`src/rtl/fetch_queue_if.sv`:
```
// Fetch-stage bus: instruction-memory read port, redirect request and the
// valid/ready head-of-queue interface toward decode.
interface fetch_queue_if #(
    parameter int XLEN  = 32,
    parameter int DEPTH = 2
);
    localparam int CW = $clog2(DEPTH) + 1;

    logic [XLEN-1:0] o_imem_raddr;
    logic            o_imem_ren;
    logic [XLEN-1:0] i_imem_rdata;
    logic            i_redirect;
    logic [XLEN-1:0] i_redirect_addr;
    logic            o_valid;
    logic            i_ready;
    logic [XLEN-1:0] o_instr;
    logic [XLEN-1:0] o_pc;
    logic [XLEN-1:0] o_pc_plus4;
    logic            o_misaligned;
    logic [CW-1:0]   o_count;

    modport master (
        output o_imem_raddr, o_imem_ren, o_valid, o_instr, o_pc,
               o_pc_plus4, o_misaligned, o_count,
        input  i_imem_rdata, i_redirect, i_redirect_addr, i_ready
    );

    modport slave (
        input  o_imem_raddr, o_imem_ren, o_valid, o_instr, o_pc,
               o_pc_plus4, o_misaligned, o_count,
        output i_imem_rdata, i_redirect, i_redirect_addr, i_ready
    );
endinterface

```
`src/rtl/fetch_queue_unit.sv`:
```
// Instruction fetch stage: PC register with sequential increment and redirect,
// feeding a DEPTH-entry queue of {pc, pc+4, instr, misaligned} toward decode.
module fetch_queue_unit #(
    parameter int              XLEN       = 32,
    parameter int              DEPTH      = 2,
    parameter logic [XLEN-1:0] RESET_ADDR = {XLEN{1'b0}}
) (
    input  logic          i_clk,
    input  logic          i_rst,
    fetch_queue_if.master bus
);
    localparam int PW = $clog2(DEPTH);
    localparam int CW = $clog2(DEPTH) + 1;

    localparam logic [PW-1:0]   PTR_ZERO_C = {PW{1'b0}};
    localparam logic [PW-1:0]   PTR_ONE_C  = PW'(1'b1);
    localparam logic [CW-1:0]   CNT_ZERO_C = {CW{1'b0}};
    localparam logic [CW-1:0]   CNT_ONE_C  = CW'(1'b1);
    localparam logic [CW-1:0]   DEPTH_C    = CW'(DEPTH);
    localparam logic [XLEN-1:0] FOUR_C     = XLEN'(3'd4);

    logic [XLEN-1:0] pc_r;
    logic [PW-1:0]   rd_ptr_r;
    logic [PW-1:0]   wr_ptr_r;
    logic [CW-1:0]   count_r;

    logic [XLEN-1:0] pc_mem_r    [DEPTH];
    logic [XLEN-1:0] pc4_mem_r   [DEPTH];
    logic [XLEN-1:0] instr_mem_r [DEPTH];
    logic            mis_mem_r   [DEPTH];

    logic            valid_s;
    logic            pop_s;
    logic            push_s;
    logic [XLEN-1:0] pc_plus4_s;
    logic [CW-1:0]   count_next_s;

    // Handshake decode: redirect blocks both push and pop; a full queue only
    // accepts a new fetch when the head leaves in the same cycle.
    always_comb begin
        valid_s    = 1'b0;
        pop_s      = 1'b0;
        push_s     = 1'b0;
        pc_plus4_s = pc_r + FOUR_C;
        if (count_r != CNT_ZERO_C) begin
            valid_s = 1'b1;
        end else begin
            valid_s = 1'b0;
        end
        if (bus.i_redirect) begin
            pop_s  = 1'b0;
            push_s = 1'b0;
        end else begin
            pop_s  = valid_s & bus.i_ready;
            push_s = (count_r < DEPTH_C) | pop_s;
        end
    end

    // Next occupancy for a non-redirect cycle: count + push - pop.
    always_comb begin
        count_next_s = count_r;
        if (push_s && !pop_s) begin
            count_next_s = count_r + CNT_ONE_C;
        end else if (pop_s && !push_s) begin
            count_next_s = count_r - CNT_ONE_C;
        end else begin
            count_next_s = count_r;
        end
    end

    // PC, pointers and occupancy; redirect restarts the queue empty at the new PC.
    always_ff @(posedge i_clk) begin
        if (i_rst) begin
            pc_r     <= RESET_ADDR;
            rd_ptr_r <= PTR_ZERO_C;
            wr_ptr_r <= PTR_ZERO_C;
            count_r  <= CNT_ZERO_C;
        end else if (bus.i_redirect) begin
            pc_r     <= bus.i_redirect_addr;
            rd_ptr_r <= PTR_ZERO_C;
            wr_ptr_r <= PTR_ZERO_C;
            count_r  <= CNT_ZERO_C;
        end else begin
            if (push_s) begin
                pc_r     <= pc_plus4_s;
                wr_ptr_r <= wr_ptr_r + PTR_ONE_C;
            end
            if (pop_s) begin
                rd_ptr_r <= rd_ptr_r + PTR_ONE_C;
            end
            count_r <= count_next_s;
        end
    end

    // Entry storage; contents only matter where the pointers say they are valid.
    always_ff @(posedge i_clk) begin
        if (push_s && !i_rst) begin
            pc_mem_r[wr_ptr_r]    <= pc_r;
            pc4_mem_r[wr_ptr_r]   <= pc_plus4_s;
            instr_mem_r[wr_ptr_r] <= bus.i_imem_rdata;
            mis_mem_r[wr_ptr_r]   <= |pc_r[1:0];
        end
    end

    assign bus.o_imem_raddr = pc_r;
    assign bus.o_imem_ren   = push_s & ~i_rst;
    assign bus.o_valid      = valid_s;
    assign bus.o_count      = count_r;
    // Head fields come straight from stored entries, never from i_imem_rdata.
    assign bus.o_instr      = instr_mem_r[rd_ptr_r];
    assign bus.o_pc         = pc_mem_r[rd_ptr_r];
    assign bus.o_pc_plus4   = pc4_mem_r[rd_ptr_r];
    assign bus.o_misaligned = mis_mem_r[rd_ptr_r];
endmodule
```
`src/flat_wrapper.sv`:
```
// flat-port wrapper written by rule: the top's interface ports become plain ports
module fetch_queue_unit_flat 
#(
    parameter int              XLEN       = 32,
    parameter int              DEPTH      = 2,
    parameter logic [XLEN-1:0] RESET_ADDR = {XLEN{1'b0}}
)
  (i_clk, i_rst, bus_o_imem_raddr, bus_o_imem_ren, bus_o_valid, bus_o_instr, bus_o_pc, bus_o_pc_plus4, bus_o_misaligned, bus_o_count, bus_i_imem_rdata, bus_i_redirect, bus_i_redirect_addr, bus_i_ready);
  fetch_queue_if #(.XLEN(XLEN), .DEPTH(DEPTH)) bus_i ();
  input  logic i_clk;
  input  logic i_rst;
  output wire logic [$bits(bus_i.o_imem_raddr)-1:0] bus_o_imem_raddr;
  output wire logic [$bits(bus_i.o_imem_ren)-1:0] bus_o_imem_ren;
  output wire logic [$bits(bus_i.o_valid)-1:0] bus_o_valid;
  output wire logic [$bits(bus_i.o_instr)-1:0] bus_o_instr;
  output wire logic [$bits(bus_i.o_pc)-1:0] bus_o_pc;
  output wire logic [$bits(bus_i.o_pc_plus4)-1:0] bus_o_pc_plus4;
  output wire logic [$bits(bus_i.o_misaligned)-1:0] bus_o_misaligned;
  output wire logic [$bits(bus_i.o_count)-1:0] bus_o_count;
  input wire logic [$bits(bus_i.i_imem_rdata)-1:0] bus_i_imem_rdata;
  input wire logic [$bits(bus_i.i_redirect)-1:0] bus_i_redirect;
  input wire logic [$bits(bus_i.i_redirect_addr)-1:0] bus_i_redirect_addr;
  input wire logic [$bits(bus_i.i_ready)-1:0] bus_i_ready;
  assign bus_o_imem_raddr = bus_i.o_imem_raddr;
  assign bus_o_imem_ren = bus_i.o_imem_ren;
  assign bus_o_valid = bus_i.o_valid;
  assign bus_o_instr = bus_i.o_instr;
  assign bus_o_pc = bus_i.o_pc;
  assign bus_o_pc_plus4 = bus_i.o_pc_plus4;
  assign bus_o_misaligned = bus_i.o_misaligned;
  assign bus_o_count = bus_i.o_count;
  assign bus_i.i_imem_rdata = bus_i_imem_rdata;
  assign bus_i.i_redirect = bus_i_redirect;
  assign bus_i.i_redirect_addr = bus_i_redirect_addr;
  assign bus_i.i_ready = bus_i_ready;
  fetch_queue_unit #(.XLEN(XLEN), .DEPTH(DEPTH), .RESET_ADDR(RESET_ADDR)) u_core (.i_clk(i_clk), .i_rst(i_rst), .bus(bus_i));
endmodule
```
`config.mk`:
```
export PLATFORM = asap7
export DESIGN_NAME = fetch_queue_unit_flat
export DESIGN_NICKNAME = d
export VERILOG_FILES = /design/src/rtl/fetch_queue_if.sv /design/src/rtl/fetch_queue_unit.sv /design/src/flat_wrapper.sv
export SDC_FILE = /design/constraint.sdc
export NUM_CORES = 1
export LEC_CHECK = 0
export ABC_AREA = 1
export BUFFER_PORTS_ARGS = -buffer_cell BUFx4_ASAP7_75t_R
export CAP_MARGIN = 10
export CELL_PAD_IN_SITES_DETAIL_PLACEMENT = 1
export CELL_PAD_IN_SITES_GLOBAL_PLACEMENT = 2
export CORE_MARGIN = 1.2
export CORE_UTILIZATION = 30
export CORNER = BC
export CTS_BUF_LIST = BUFx8_ASAP7_75t_R
export DETAILED_ROUTE_END_ITERATION = 8
export PLACE_DENSITY_LB_ADDON = 0.25
export SYNTH_ARGS = -nofsm -noshare
export SYNTH_HDL_FRONTEND = slang
export SYNTH_SLANG_ARGS = --single-unit
```
`constraint.sdc`:
```
# times in ps, capacitances in fF
create_clock -name i_clk -period 610 [get_ports i_clk]
set_input_delay 0 -clock i_clk [delete_from_list [all_inputs] [get_ports i_clk]]
set_output_delay 0 -clock i_clk [all_outputs]
set_load 0.5 [all_outputs]
```
---- Yosys cells after proc, flatten, opt, wreduce, memory -nomap -nowiden ----
Memory sizes are Yosys's and may differ from the RTL's. A register that Yosys moved wholly into a read port is not among the register bits.
Index checks and enable logic that the tools add are counted.
Widths: inputs -> output; s select.
word-level totals
  flip-flop bits (word level) ............. 36
  output and inout bits ................... 133
  RAM bits ................................ 194
  bits of input ports ..................... 68
  logic and storage cells ................. 46
  memories ................................ 4
memories
  name                words  width  rd ports  clocked after Yosys merged registers in  wr ports  line                    RTL
  u_core.instr_mem_r  2      32     1         1                                        1         fetch_queue_unit.sv:29  logic [XLEN-1:0] instr_mem_r [DEPTH];
  u_core.pc4_mem_r    2      32     1         1                                        1         fetch_queue_unit.sv:28  logic [XLEN-1:0] pc4_mem_r [DEPTH];
  u_core.pc_mem_r     2      32     1         1                                        1         fetch_queue_unit.sv:27  logic [XLEN-1:0] pc_mem_r [DEPTH];
  u_core.mis_mem_r    2      1      1         1                                        1         fetch_queue_unit.sv:30  logic mis_mem_r [DEPTH];
operators by class
  add/sub/neg operators ................... 5
  order comparisons ....................... 1
  muxes and demuxes ....................... 17
  reduce and logical (&&, ||, !) cells .... 11
  bitwise operators ....................... 4
operators by type and width
  cell                   number
  $mux 32                2
  $add 32x3->32 const B  1
  $mux 1                 13
  $reduce_bool 2->1      3
  $mux 2                 2
  $reduce_or 2->1        2
  $logic_and 1x1->1      3
  $logic_not 1->1        3
  $add 1x1->1 const B    2
  $add 2x1->2 const B    1
  $and 1x1->1            2
  $lt 2x2->1 const B     1
  $sub 2x1->2 const B    1
  $not 1->1              1
  $or 1x1->1             1

---- Longest topological paths before layout ----
Gate-level depths: netlist of the first run.
  word-level depth ........................ 9
  gate-level depth with buffers ........... 9
  mapped depth without buffers ............ 8

---- Worst setup path before layout of the first run ----
Ideal clock, no wire load.
  path type ............................... register to register
  start ................................... register u_core.count_r[1] (netlist: u_core.bus.o_count[1])
  end ..................................... memory u_core.pc4_mem_r[1][22]
  data required time ...................... 595.3 ps
  stages on the path, launching flop included .. 9
  period minus slack after synthesis ...... 205.2 ps
  arrival time ............................ 190.5 ps
  library setup time ...................... 14.7 ps
  buffers on the path ..................... 1
  setup slack ............................. 404.8 ps
  cells stage by stage .................... DFFHQNx1 NOR2x2 NOR2x2 NAND2x2 NOR2x1 INVx1 BUFx2 AND2x2 AOI21x1
on the way
  word-level cells in the longest chain between the ends .. 8
  elaborated cells on any way between the ends .. 9
  those cells by class .................... 1 x order compare; 4 x mux; 2 x bitwise; 2 x reduce/logical
ends and longest elaborated chain
  element                         line                    RTL
  start, declared                 fetch_queue_unit.sv:25  logic [CW-1:0] count_r;
  start signal, assigned          fetch_queue_unit.sv:91  count_r <= count_next_s;
  $reduce_bool 2->1               fetch_queue_unit.sv:45  if (count_r != CNT_ZERO_C) begin
  $mux 1                          fetch_queue_unit.sv:45
  $and 1x1->1                     fetch_queue_unit.sv:54  pop_s = valid_s & bus.i_ready;
  $or 1x1->1 *                    fetch_queue_unit.sv:55  push_s = (count_r < DEPTH_C) | pop_s;
  $mux 1 *                        fetch_queue_unit.sv:50  if (bus.i_redirect) begin
  $logic_and 1x1->1 *             fetch_queue_unit.sv:97  if (push_s && !i_rst) begin
  $mux 1 *                        fetch_queue_unit.sv:97
  $mux 1 (implied by the code) *  fetch_queue_unit.sv:99  pc4_mem_r[wr_ptr_r] <= pc_plus4_s;
  end, declared                   fetch_queue_unit.sv:28
Mark *: on every way between the ends. The rest lies on a longest branch, timed or not.

---- Final worst setup path of the first run ----
  start ................................... register u_core.count_r[1] (netlist: u_core.bus.o_count[1])
  end ..................................... memory u_core.instr_mem_r[0][6]
on the way
  word-level cells in the longest chain between the ends .. 8
  elaborated cells on any way between the ends .. 9
  those cells by class .................... 1 x order compare; 4 x mux; 2 x bitwise; 2 x reduce/logical
ends and longest elaborated chain
  element                         line                     RTL
  $reduce_bool 2->1               fetch_queue_unit.sv:45
  $mux 1                          fetch_queue_unit.sv:45
  $and 1x1->1                     fetch_queue_unit.sv:54
  $or 1x1->1 *                    fetch_queue_unit.sv:55
  $mux 1 *                        fetch_queue_unit.sv:50
  $logic_and 1x1->1 *             fetch_queue_unit.sv:97
  $mux 1 *                        fetch_queue_unit.sv:97
  $mux 1 (implied by the code) *  fetch_queue_unit.sv:100  instr_mem_r[wr_ptr_r] <= bus.i_imem_rdata;
  end, declared                   fetch_queue_unit.sv:29
Marks and branches as above.

==> impl_metrics.env, run 1 <==
export IMPL_status="finished, final reports clean"
export IMPL_fin_skew_ps=4.71
export IMPL_timing_rr_start="u_core.bus.o_count[1]"
export IMPL_synthesis_nets=1336
export IMPL_slew_viol_final=0
export IMPL_hp_start="bus_i_redirect_addr[1]"
export IMPL_wl_per_cell_um=2.04
export IMPL_clock_sinks=227
export IMPL_tns_ps=0
export IMPL_drt_iter0_drc=161
export IMPL_cts_setup_buffers=0
export IMPL_peakVddDrop_v=0.00178
export IMPL_fill_cells=3298
export IMPL_grt_pass1_wl_um=6170
export IMPL_hold_path_class="input pin to register"
export IMPL_fin_crit_sh=0.615
export IMPL_crit_path_top_delay_cell="NOR2x2"
export IMPL_drive_above_1_share=0.355
export IMPL_post_cts_resized=0
export IMPL_ys_warn_count=1
export IMPL_crit_path_frequent_cell="NOR2x2"
export IMPL_regArea_um2=66.2
export IMPL_fmax_mhz=2670
export IMPL_clock_root_buffer="BUFx8"
export IMPL_num_rows=84
export IMPL_area_delta_synth_final_pct=31.7
export IMPL_dieArea_um2=639
export IMPL_worstPathMaxFanout=50
export IMPL_vias=11833
export IMPL_hold_viol_final=0
export IMPL_critPathLaunch="u_core.bus.o_count[1]"
export IMPL_m3WireLength_um=1800
export IMPL_synth_seq_cells=227
export IMPL_place_ws_ps=246
export IMPL_die_w_um=25.3
export IMPL_postSynthCellCount=1268
export IMPL_crit_buf_inv=2
export IMPL_slowest_delay_ps=101
export IMPL_p_per_area_nw_per_um2=8100
export IMPL_multi_input_area_um2=78.0
export IMPL_p_leak_nw=121
export IMPL_via_per_inst=6.13
export IMPL_grt_max_degree=90
export IMPL_total_power_mw=1.67
export IMPL_slew_headroom=0.322
export IMPL_cts_inserted_buffers=28
export IMPL_pin_count=201
export IMPL_setup_viol=0
export IMPL_wl_um=3940
export IMPL_h_tree_depth=1
export IMPL_synth_avg_cell_area_um2=0.124
export IMPL_drc_errors=0
export IMPL_rsz0062_at_grt="false"
export IMPL_cts_path_max_buffers=3
export IMPL_arrival_ps=430
export IMPL_ys_types=25
export IMPL_yosysSeqAreaShare=0.422
export IMPL_insertedDiodeCount=0
export IMPL_port_buffers=200
export IMPL_start_util=0.304
export IMPL_cp_required_ps=665
export IMPL_path_clk_slew_ps=12
export IMPL_drt_antenna_violating_nets=0
export IMPL_grt_pass1_vias=11760
export IMPL_crit_chain="NOR2x2, NOR2x2, NAND2x2, NOR2x2, BUFx3, NOR2x1, AO21x1, BUFx2"
export IMPL_syn_area_um2=157
export IMPL_worst_pin_slew_ps=217
export IMPL_cts_tree="built"
export IMPL_place_hpwl_um=2670
export IMPL_die_h_um=25.3
export IMPL_end_kind="register"
export IMPL_cp_start_kind="register"
export IMPL_grt_overflow=0
export IMPL_fin_crit_ps=375
export IMPL_max_cap_violations=0
export IMPL_place_gp_congestion=0.530
export IMPL_worstSetupPathType="register to register"
export IMPL_grt_usage=0.0739
export IMPL_first_pass_iters=4
export IMPL_wl_m4_um=248
export IMPL_core_area_um2=517
export IMPL_wl_m2_um=1740
export IMPL_clk_latency_ps=65
export IMPL_cp_top_family="simple AND/OR/NAND/NOR gates"
export IMPL_final_nets=1813
export IMPL_worst_slack_ps=235
==> kinds of logic (layout without fill, tap and decap cells) <==
family	count (synthesis)	count (layout)	share of synthesized area
AOI/OAI and AO/OA	370	370	0.232
buffers and inverters	223	716	0.0819
xor gates and xnor gates	19	19	0.0194
DFF	227	227	0.422
and+or+nand+nor	429	429	0.245
==> flip-flops by register name (all words and copies together) (netlist names), named ones only <==
signal	flops
u_core.mis_mem_r	2
u_core.rd_ptr_r	1
u_core.bus.o_imem_raddr	32
u_core.pc4_mem_r	60
u_core.wr_ptr_r	1
u_core.pc_mem_r	64
u_core.instr_mem_r	64
u_core.bus.o_count	2
==> cells in the mapped netlist, drive strengths merged <==
master	instances	area share
NAND2	76	0.043
OA21	11	0.0072
NOR3	2	0.0020
AO221	1	0.00093
OAI21	31	0.023
AO21	254	0.14
BUF	78	0.041
DFFHQN	227	0.42
AOI22	8	0.0074
INV	145	0.041
NOR2	312	0.18
NAND3	6	0.0061
AND2	26	0.014
AO31	1	0.0015
OAI22	5	0.0046
AO22	19	0.016
AND3	7	0.0039
AOI21	40	0.030
XOR2	19	0.019
==> per-stage QoR <==
step / hold slack (ps) / std cells / area [µm²] / util
after floorplan: 3.42 / 1268 / 157 / -
after global placement: 21.8 / 1568 / 177 / 0.343
after detailed placement: 22.0 / 1568 / 177 / 0.343
after CTS: 0.165 / 1928 / 207 / 0.400
after global routing: 0.760 / 1929 / 207 / 0.400
final: 3.94 / 1929 / 207 / 0.400
==> final timing paths <==
path / cells past startpoint / endpoint / slack, ps
max: 8 / u_core.instr_mem_r[0][6] / 235
min: 6 / u_core.bus.o_imem_raddr[1] / 4
max reg2reg: 8 / u_core.instr_mem_r[0][6] / 235
min reg2reg: 1 / u_core.pc4_mem_r[0][2] / 36
==> worst register-to-register path, stage by stage, from the launching register on <==
cell	delay, ps
DFFHQNx1	49
NOR2x2	18
NOR2x2	21
NAND2x2	60
NOR2x2	106
BUFx3	65
NOR2x1	21
AO21x1	13
BUFx2	13
==> metal layers <==
layer | up-vias | GRT usage
M1 | 4969 | -
M2 | 6319 | 0.174
M3 | 391 | 0.147
M4 | 152 | 0.0206
M5 | 2 | 0.0190
M6 | 0 | 0
M7 | - | 0
==> layout by cell type (no fill, tap or decap), types with 2 or more instances in the layout <==
master / n
NOR2x1: 306
BUFx2: 315
NOR2x2: 6
OA21x2: 11
BUFx8: 35
BUFx4: 200
OAI21x1: 31
NOR3x1: 2
AND2x2: 26
AND3x1: 7
NAND2x1: 75
OAI22x1: 5
DFFHQNx1: 226
AOI22x1: 8
BUFx6f: 6
AO21x1: 254
NAND3x1: 6
INVx1: 155
XOR2x2: 19
AO22x1: 19
BUFx3: 4
AOI21x1: 40
==> what timing repair did <==
| action | CTS | global route |
|---|---|---|
| hold buffers | 314 | 1 |
| endpoints found under the hold margin | 101 | 1 |
| setup endpoints to repair | 0 | 0 |
==> power breakdown <==
group | switching [mW] | internal [mW]
clock network | 0.203 | 0.261
registers | 0.0752 | 0.715
logic | 0.157 | 0.262
==> final cells by class <==
cell class	instances	area share
clock buffer	35	0.0296
clock inverter	11	0.00233
inverter	145	0.0308
multi-input combinational	818	0.377
sequential	227	0.320
tap	168	0.0237
timing repair buffer	525	0.216
Note: power is estimated with default switching activity, not from simulation.
==> run 2, diff against run 1 <==
==> constraint.sdc (replaced) <==
# times in ps, capacitances in fF
create_clock -name i_clk -period 370 [get_ports i_clk]
set_input_delay 0 -clock i_clk [delete_from_list [all_inputs] [get_ports i_clk]]
set_output_delay 0 -clock i_clk [all_outputs]
set_load 0.5 [all_outputs]
==> run 2 against run 1 <==
Against the previous run: sequential power grew 65%; critical path depth down 1; first-iteration DRC count fell by 9.9%; clock power grew 87%; largest cell class unchanged.
==> impl_metrics.env, run 2 (synthesis gave the netlist of run 1 again) <==
export IMPL_intPower_mw=2.12
export IMPL_fmax_mhz=3130
export IMPL_final_common_cell="BUFx2"
export IMPL_drt_iter0_drc=145
export IMPL_combPwrFrac=0.242
export IMPL_insertedDiodeCount=0
export IMPL_num_rows=84
export IMPL_r2r_cells=7
export IMPL_pin_count=201
export IMPL_largestRegisters="u_core.instr_mem_r: 64 flops, u_core.pc_mem_r: 64 flops, u_core.pc4_mem_r: 60 flops"
export IMPL_worstPathMaxFanout=26
export IMPL_p_per_area_nw_per_um2=13700
export IMPL_hold_path_class="input pin to register"
export IMPL_end_kind="register"
export IMPL_hold_path_depth=6
export IMPL_worst_pin_slew_ps=157
export IMPL_die_w_um=25.3
export IMPL_seqPwrFrac=0.454
export IMPL_peakVddDrop_v=0.00270
export IMPL_drive_above_1_share=0.364
export IMPL_wl_um=3990
export IMPL_p_leak_nw=123
export IMPL_tns_ps=0
export IMPL_cp_start_kind="register"
export IMPL_crit_path_frequent_cell="NOR2x2"
export IMPL_slew_headroom=0.508
export IMPL_path_clk_slew_ps=12
export IMPL_worst_slack_ps=50.4
export IMPL_post_cts_resized=0
export IMPL_place_ws_ps=52.4
export IMPL_dieArea_um2=639
export IMPL_p_clk_frac=0.304
export IMPL_hold_viol_final=0
export IMPL_wl_per_cell_um=2.05
export IMPL_place_gp_congestion=0.531
export IMPL_cts_tree="built"
export IMPL_dp_cells=1573
export IMPL_switching_power_mw=0.746
export IMPL_status="finished, final reports clean"
export IMPL_place_hpwl_um=2740
export IMPL_cts_path_max_buffers=3
export IMPL_final_nets=1821
export IMPL_cp_required_ps=422
export IMPL_wl_m2_um=1770
export IMPL_fin_skew_ps=4.99
export IMPL_timing_hold_ws_ps=3.28
export IMPL_cts_inserted_buffers=29
export IMPL_cts_setup_buffers=0
export IMPL_clock_sinks=227
export IMPL_arrival_ps=371
export IMPL_route_top_layer_used="M5"
export IMPL_h_tree_depth=1
export IMPL_slew_viol_final=0
export IMPL_vias=11902
export IMPL_drc_errors=0
export IMPL_setup_viol=0
export IMPL_core_area_um2=517
export IMPL_rsz0062_at_grt="false"
export IMPL_critical_path_depth=7
export IMPL_grt_max_degree=61
export IMPL_final_cell_mix="BUFx2, NOR2x1, AO21x1"
export IMPL_via_per_inst=6.13
export IMPL_wl_m4_um=231
export IMPL_switching_share=0.260
export IMPL_clock_root_buffer="BUFx8"
export IMPL_fin_crit_sh=0.864
export IMPL_max_cap_violations=0
export IMPL_worstSetupPathType="register to register"
export IMPL_grt_overflow=0
export IMPL_die_h_um=25.3
export IMPL_drt_antenna_violating_nets=0
export IMPL_start_util=0.304
export IMPL_fill_cells=3340
export IMPL_total_power_mw=2.87
export IMPL_crit_buf_inv=1
export IMPL_grt_pass1_vias=11917
export IMPL_slowest_delay_ps=72
export IMPL_first_pass_iters=3
export IMPL_grt_usage=0.0746
export IMPL_hold_buffers=316
export IMPL_final_cells=1943
export IMPL_dpl_cell_area_um2=178
export IMPL_cp_top_family="simple AND/OR/NAND/NOR gates"
export IMPL_area_delta_synth_final_pct=33.3
export IMPL_m3WireLength_um=1840
export IMPL_crit_path_top_delay_cell="INVx1"
export IMPL_fin_crit_ps=320
export IMPL_clk_latency_ps=65
export IMPL_design_area_um2=209
export IMPL_fin_util=0.405
export IMPL_crit_chain="NOR2x2, NOR2x2, NAND2x2, NOR2x2, INVx1, AND2x2, AOI21x1"
export IMPL_port_buffers=200
export IMPL_grt_pass1_wl_um=6210
export IMPL_rrSetupSlack_ps=50
## run 2: changes by cell type in the layout (fill, tap and decap cells not counted), sizes merged
cell     delta
BUF        +13
CKINVDC     +1
## run 2: worst register-to-register path: cells and delay by family (launching register included)
family,cells,stage delay (ps)
AOI/OAI and AO/OA,1,9
buffers and inverters,1,75
DFF,1,50
and+or+nand+nor,5,172
## run 2: layout make-up
| cell class | instances | area (µm²) | share of cell area |
|---|---|---|---|
| Clock buffer | 41 | 7.17 | 0.0343 |
| Clock inverter | 12 | 0.962 | 0.00460 |
| Inverter | 145 | 6.36 | 0.0304 |
| Multi-Input combinational cell | 818 | 78.0 | 0.373 |
| Sequential cell | 227 | 66.2 | 0.317 |
| Tap cell | 168 | 4.90 | 0.0234 |
| Timing Repair Buffer | 532 | 45.7 | 0.218 |
## run 2: power by group through the flow
stage	Clock [mW]	Sequential, mW	Combinational [mW]
2_1_floorplan	0	1.32	0.415
3_3_place_gp	0	1.33	0.599
3_5_place_dp	0	1.33	0.603
4_1_cts	0.888	1.30	0.698
5_1_grt	0.920	1.31	0.731
6_report	0.871	1.30	0.693
## run 2: path summary, 6_finish.rpt
| path | startpoint | to |
|---|---|---|
| max | u_core.bus.o_count[1] | u_core.pc4_mem_r[1][18] |
| min | bus_i_imem_rdata[5] | u_core.instr_mem_r[1][5] |
| max reg2reg | u_core.bus.o_count[1] | u_core.pc4_mem_r[1][18] |
| min reg2reg | u_core.pc4_mem_r[0][2] | u_core.pc4_mem_r[0][2] |
## run 2: per-layer routing
layer  global-route usage  vias to the layer above
M4                 0.0193                      161
M1                      -                     4991
M3                  0.148                      378
M5                 0.0199                        0
M6                      0                        0
M7                      0                        -
M2                  0.176                     6372
==> run 3, diff against run 2 <==
--- a/config.mk
+++ b/config.mk
@@ -8,14 +8,16 @@
 export ABC_AREA = 1
 export BUFFER_PORTS_ARGS = -buffer_cell BUFx4_ASAP7_75t_R
 export CAP_MARGIN = 10
-export CELL_PAD_IN_SITES_DETAIL_PLACEMENT = 1
+export CELL_PAD_IN_SITES_DETAIL_PLACEMENT = 0
 export CELL_PAD_IN_SITES_GLOBAL_PLACEMENT = 2
 export CORE_MARGIN = 1.2
 export CORE_UTILIZATION = 30
 export CORNER = BC
 export CTS_BUF_LIST = BUFx8_ASAP7_75t_R
+export CTS_CLUSTER_SIZE = 8
 export DETAILED_ROUTE_END_ITERATION = 8
 export PLACE_DENSITY_LB_ADDON = 0.25
+export REMOVE_ABC_BUFFERS = 1
 export SYNTH_ARGS = -nofsm -noshare
 export SYNTH_HDL_FRONTEND = slang
 export SYNTH_SLANG_ARGS = --single-unit
==> run 3 against run 2 <==
Against the previous run: fmax rose by 5.3%; global-route usage decreased by 0.23 points; via count is 2.9% lower; sequential cell count unchanged; clock power is 8.4% lower; critical path type is now register to primary output.
==> impl_metrics.env, run 3 (synthesis gave the netlist of run 1 again) <==
export IMPL_final_nets=1799
export IMPL_grt_overflow=0
export IMPL_crit_path_frequent_cell="NOR2x2"
export IMPL_place_ws_ps=97.8
export IMPL_place_hpwl_um=2620
export IMPL_fin_crit_ps=303
export IMPL_max_cap_violations=0
export IMPL_post_cts_resized=0
export IMPL_drt_iter0_drc=216
export IMPL_rsz0062_at_grt="false"
export IMPL_cts_path_max_buffers=3
export IMPL_grt_pass1_vias=11132
export IMPL_area_delta_synth_final_pct=31.0
export IMPL_worstSetupPathType="register to primary output"
export IMPL_tns_ps=0
export IMPL_fin_skew_ps=3.89
export IMPL_grt_pass1_wl_um=5910
export IMPL_first_pass_iters=4
export IMPL_critPathLaunch="u_core.bus.o_count[1]"
export IMPL_hold_viol_final=0
export IMPL_total_power_mw=2.78
export IMPL_slew_viol_final=0
export IMPL_end_kind="primary output"
export IMPL_cts_inserted_buffers=34
export IMPL_die_w_um=25.3
export IMPL_cp_required_ps=370
export IMPL_p_leak_nw=121
export IMPL_vias=11562
export IMPL_grt_usage=0.0723
export IMPL_slew_headroom=0.383
export IMPL_drc_errors=0
export IMPL_die_h_um=25.3
export IMPL_arrival_ps=303
export IMPL_worstPathMaxFanout=17
export IMPL_final_common_cell="NOR2x1"
export IMPL_peakVddDrop_v=0.00320
export IMPL_status="finished, final reports clean"
export IMPL_core_area_um2=517
export IMPL_hp_start="bus_i_redirect_addr[1]"
export IMPL_dieArea_um2=639
export IMPL_crit_path_top_delay_cell="DFFHQNx1"
export IMPL_via_per_inst=6.06
export IMPL_wl_m2_um=1690
export IMPL_port_buffers=200
export IMPL_path_clk_slew_ps=11
export IMPL_setup_viol=0
export IMPL_final_cell_mix="NOR2x1, BUFx2, AO21x1"
export IMPL_dpl_cell_area_um2=178
export IMPL_timing_rr_start="u_core.bus.o_count[1]"
export IMPL_fmax_mhz=3300
export IMPL_wl_um=3820
export IMPL_wl_per_cell_um=2.00
export IMPL_p_per_area_nw_per_um2=13500
export IMPL_m3WireLength_um=1700
export IMPL_worst_pin_slew_ps=198
export IMPL_wl_m4_um=293
export IMPL_crit_buf_inv=3
export IMPL_insertedDiodeCount=0
export IMPL_h_tree_depth=2
export IMPL_clock_sinks=227
export IMPL_pin_count=201
export IMPL_worst_slack_ps=66.5
export IMPL_slowest_delay_ps=49
export IMPL_hold_path_class="input pin to register"
export IMPL_place_gp_congestion=0.528
export IMPL_clock_root_buffer="BUFx8"
export IMPL_clk_latency_ps=63
export IMPL_design_area_um2=206
export IMPL_cp_start_kind="register"
export IMPL_fin_crit_sh=0.820
export IMPL_drive_above_1_share=0.350
export IMPL_grt_max_degree=64
export IMPL_largestRegisters="u_core.instr_mem_r: 64 flops, u_core.pc_mem_r: 64 flops, u_core.pc4_mem_r: 60 flops"
export IMPL_timing_hold_ws_ps=5.64
export IMPL_crit_chain="NOR2x2, NOR2x2, NAND2x2, BUFx3, INVx1, BUFx4"
export IMPL_num_rows=84
export IMPL_cp_top_family="buffers and inverters"
export IMPL_drt_antenna_violating_nets=0
export IMPL_start_util=0.304
export IMPL_cts_tree="built"
[run 3: changes by cell type in the layout (fill, tap and decap cells not counted)]
cell and delta:
INVx3 -1, CKINVDCx6p67 -1, BUFx6f -2, INVx2 -3, BUFx24 -1, BUFx3 +6
INVx4 -1, INVx1 +3, BUFx8 -4, BUFx2 -30
[run 3: layout make-up]
type                            instances  area, µm²
Clock buffer                           37       6.47
Clock inverter                          9      0.408
Fill cell                            2657        311
Inverter                              145       6.36
Multi-Input combinational cell        818       78.0
Sequential cell                       227       66.2
Tap cell                              168       4.90
Timing Repair Buffer                  505       43.3
[run 3: worst paths after layout]
check | end | slack (ps) | cells past startpoint
hold / removal | u_core.bus.o_imem_raddr[1] | 6 | 6
hold reg to reg | u_core.pc4_mem_r[0][2] | 36 | 1
setup / recovery | bus_o_imem_ren | 67 | 6
setup reg to reg | u_core.instr_mem_r[0][0] | 83 | 8
[run 3: layer usage]
layer,up-vias,part of all wire,GRT usage
M1,4935,-,-
M2,6053,0.44,0.170
M3,433,0.44,0.136
M4,141,0.077,0.0261
M5,0,0.037,0.0216
M6,0,0,0
M7,-,0,0
[run 3: per-stage QoR]
step           utilization  cells
2_1_floorplan            -   1190
3_3_place_gp         0.344   1576
3_5_place_dp         0.344   1576
4_1_cts              0.398   1909
5_1_grt              0.398   1909
6_report             0.398   1909
[run 3: tightest hold or removal path: stages]
cell and delay (ps):
BUFx2 10, BUFx2 12, BUFx4 17, BUFx2 13, OA21x2 15, BUFx2 12
[run 3: where the power goes]
group	switching [mW]	internal (mW)
Clock	0.343	0.455
Sequential	0.124	1.18
Combinational	0.254	0.428
[run 3: timing repair]
action,4_1_cts,5_1_grt
hold buffers,287,0
setup buffers,0,0
hold endpoints to repair,101,0
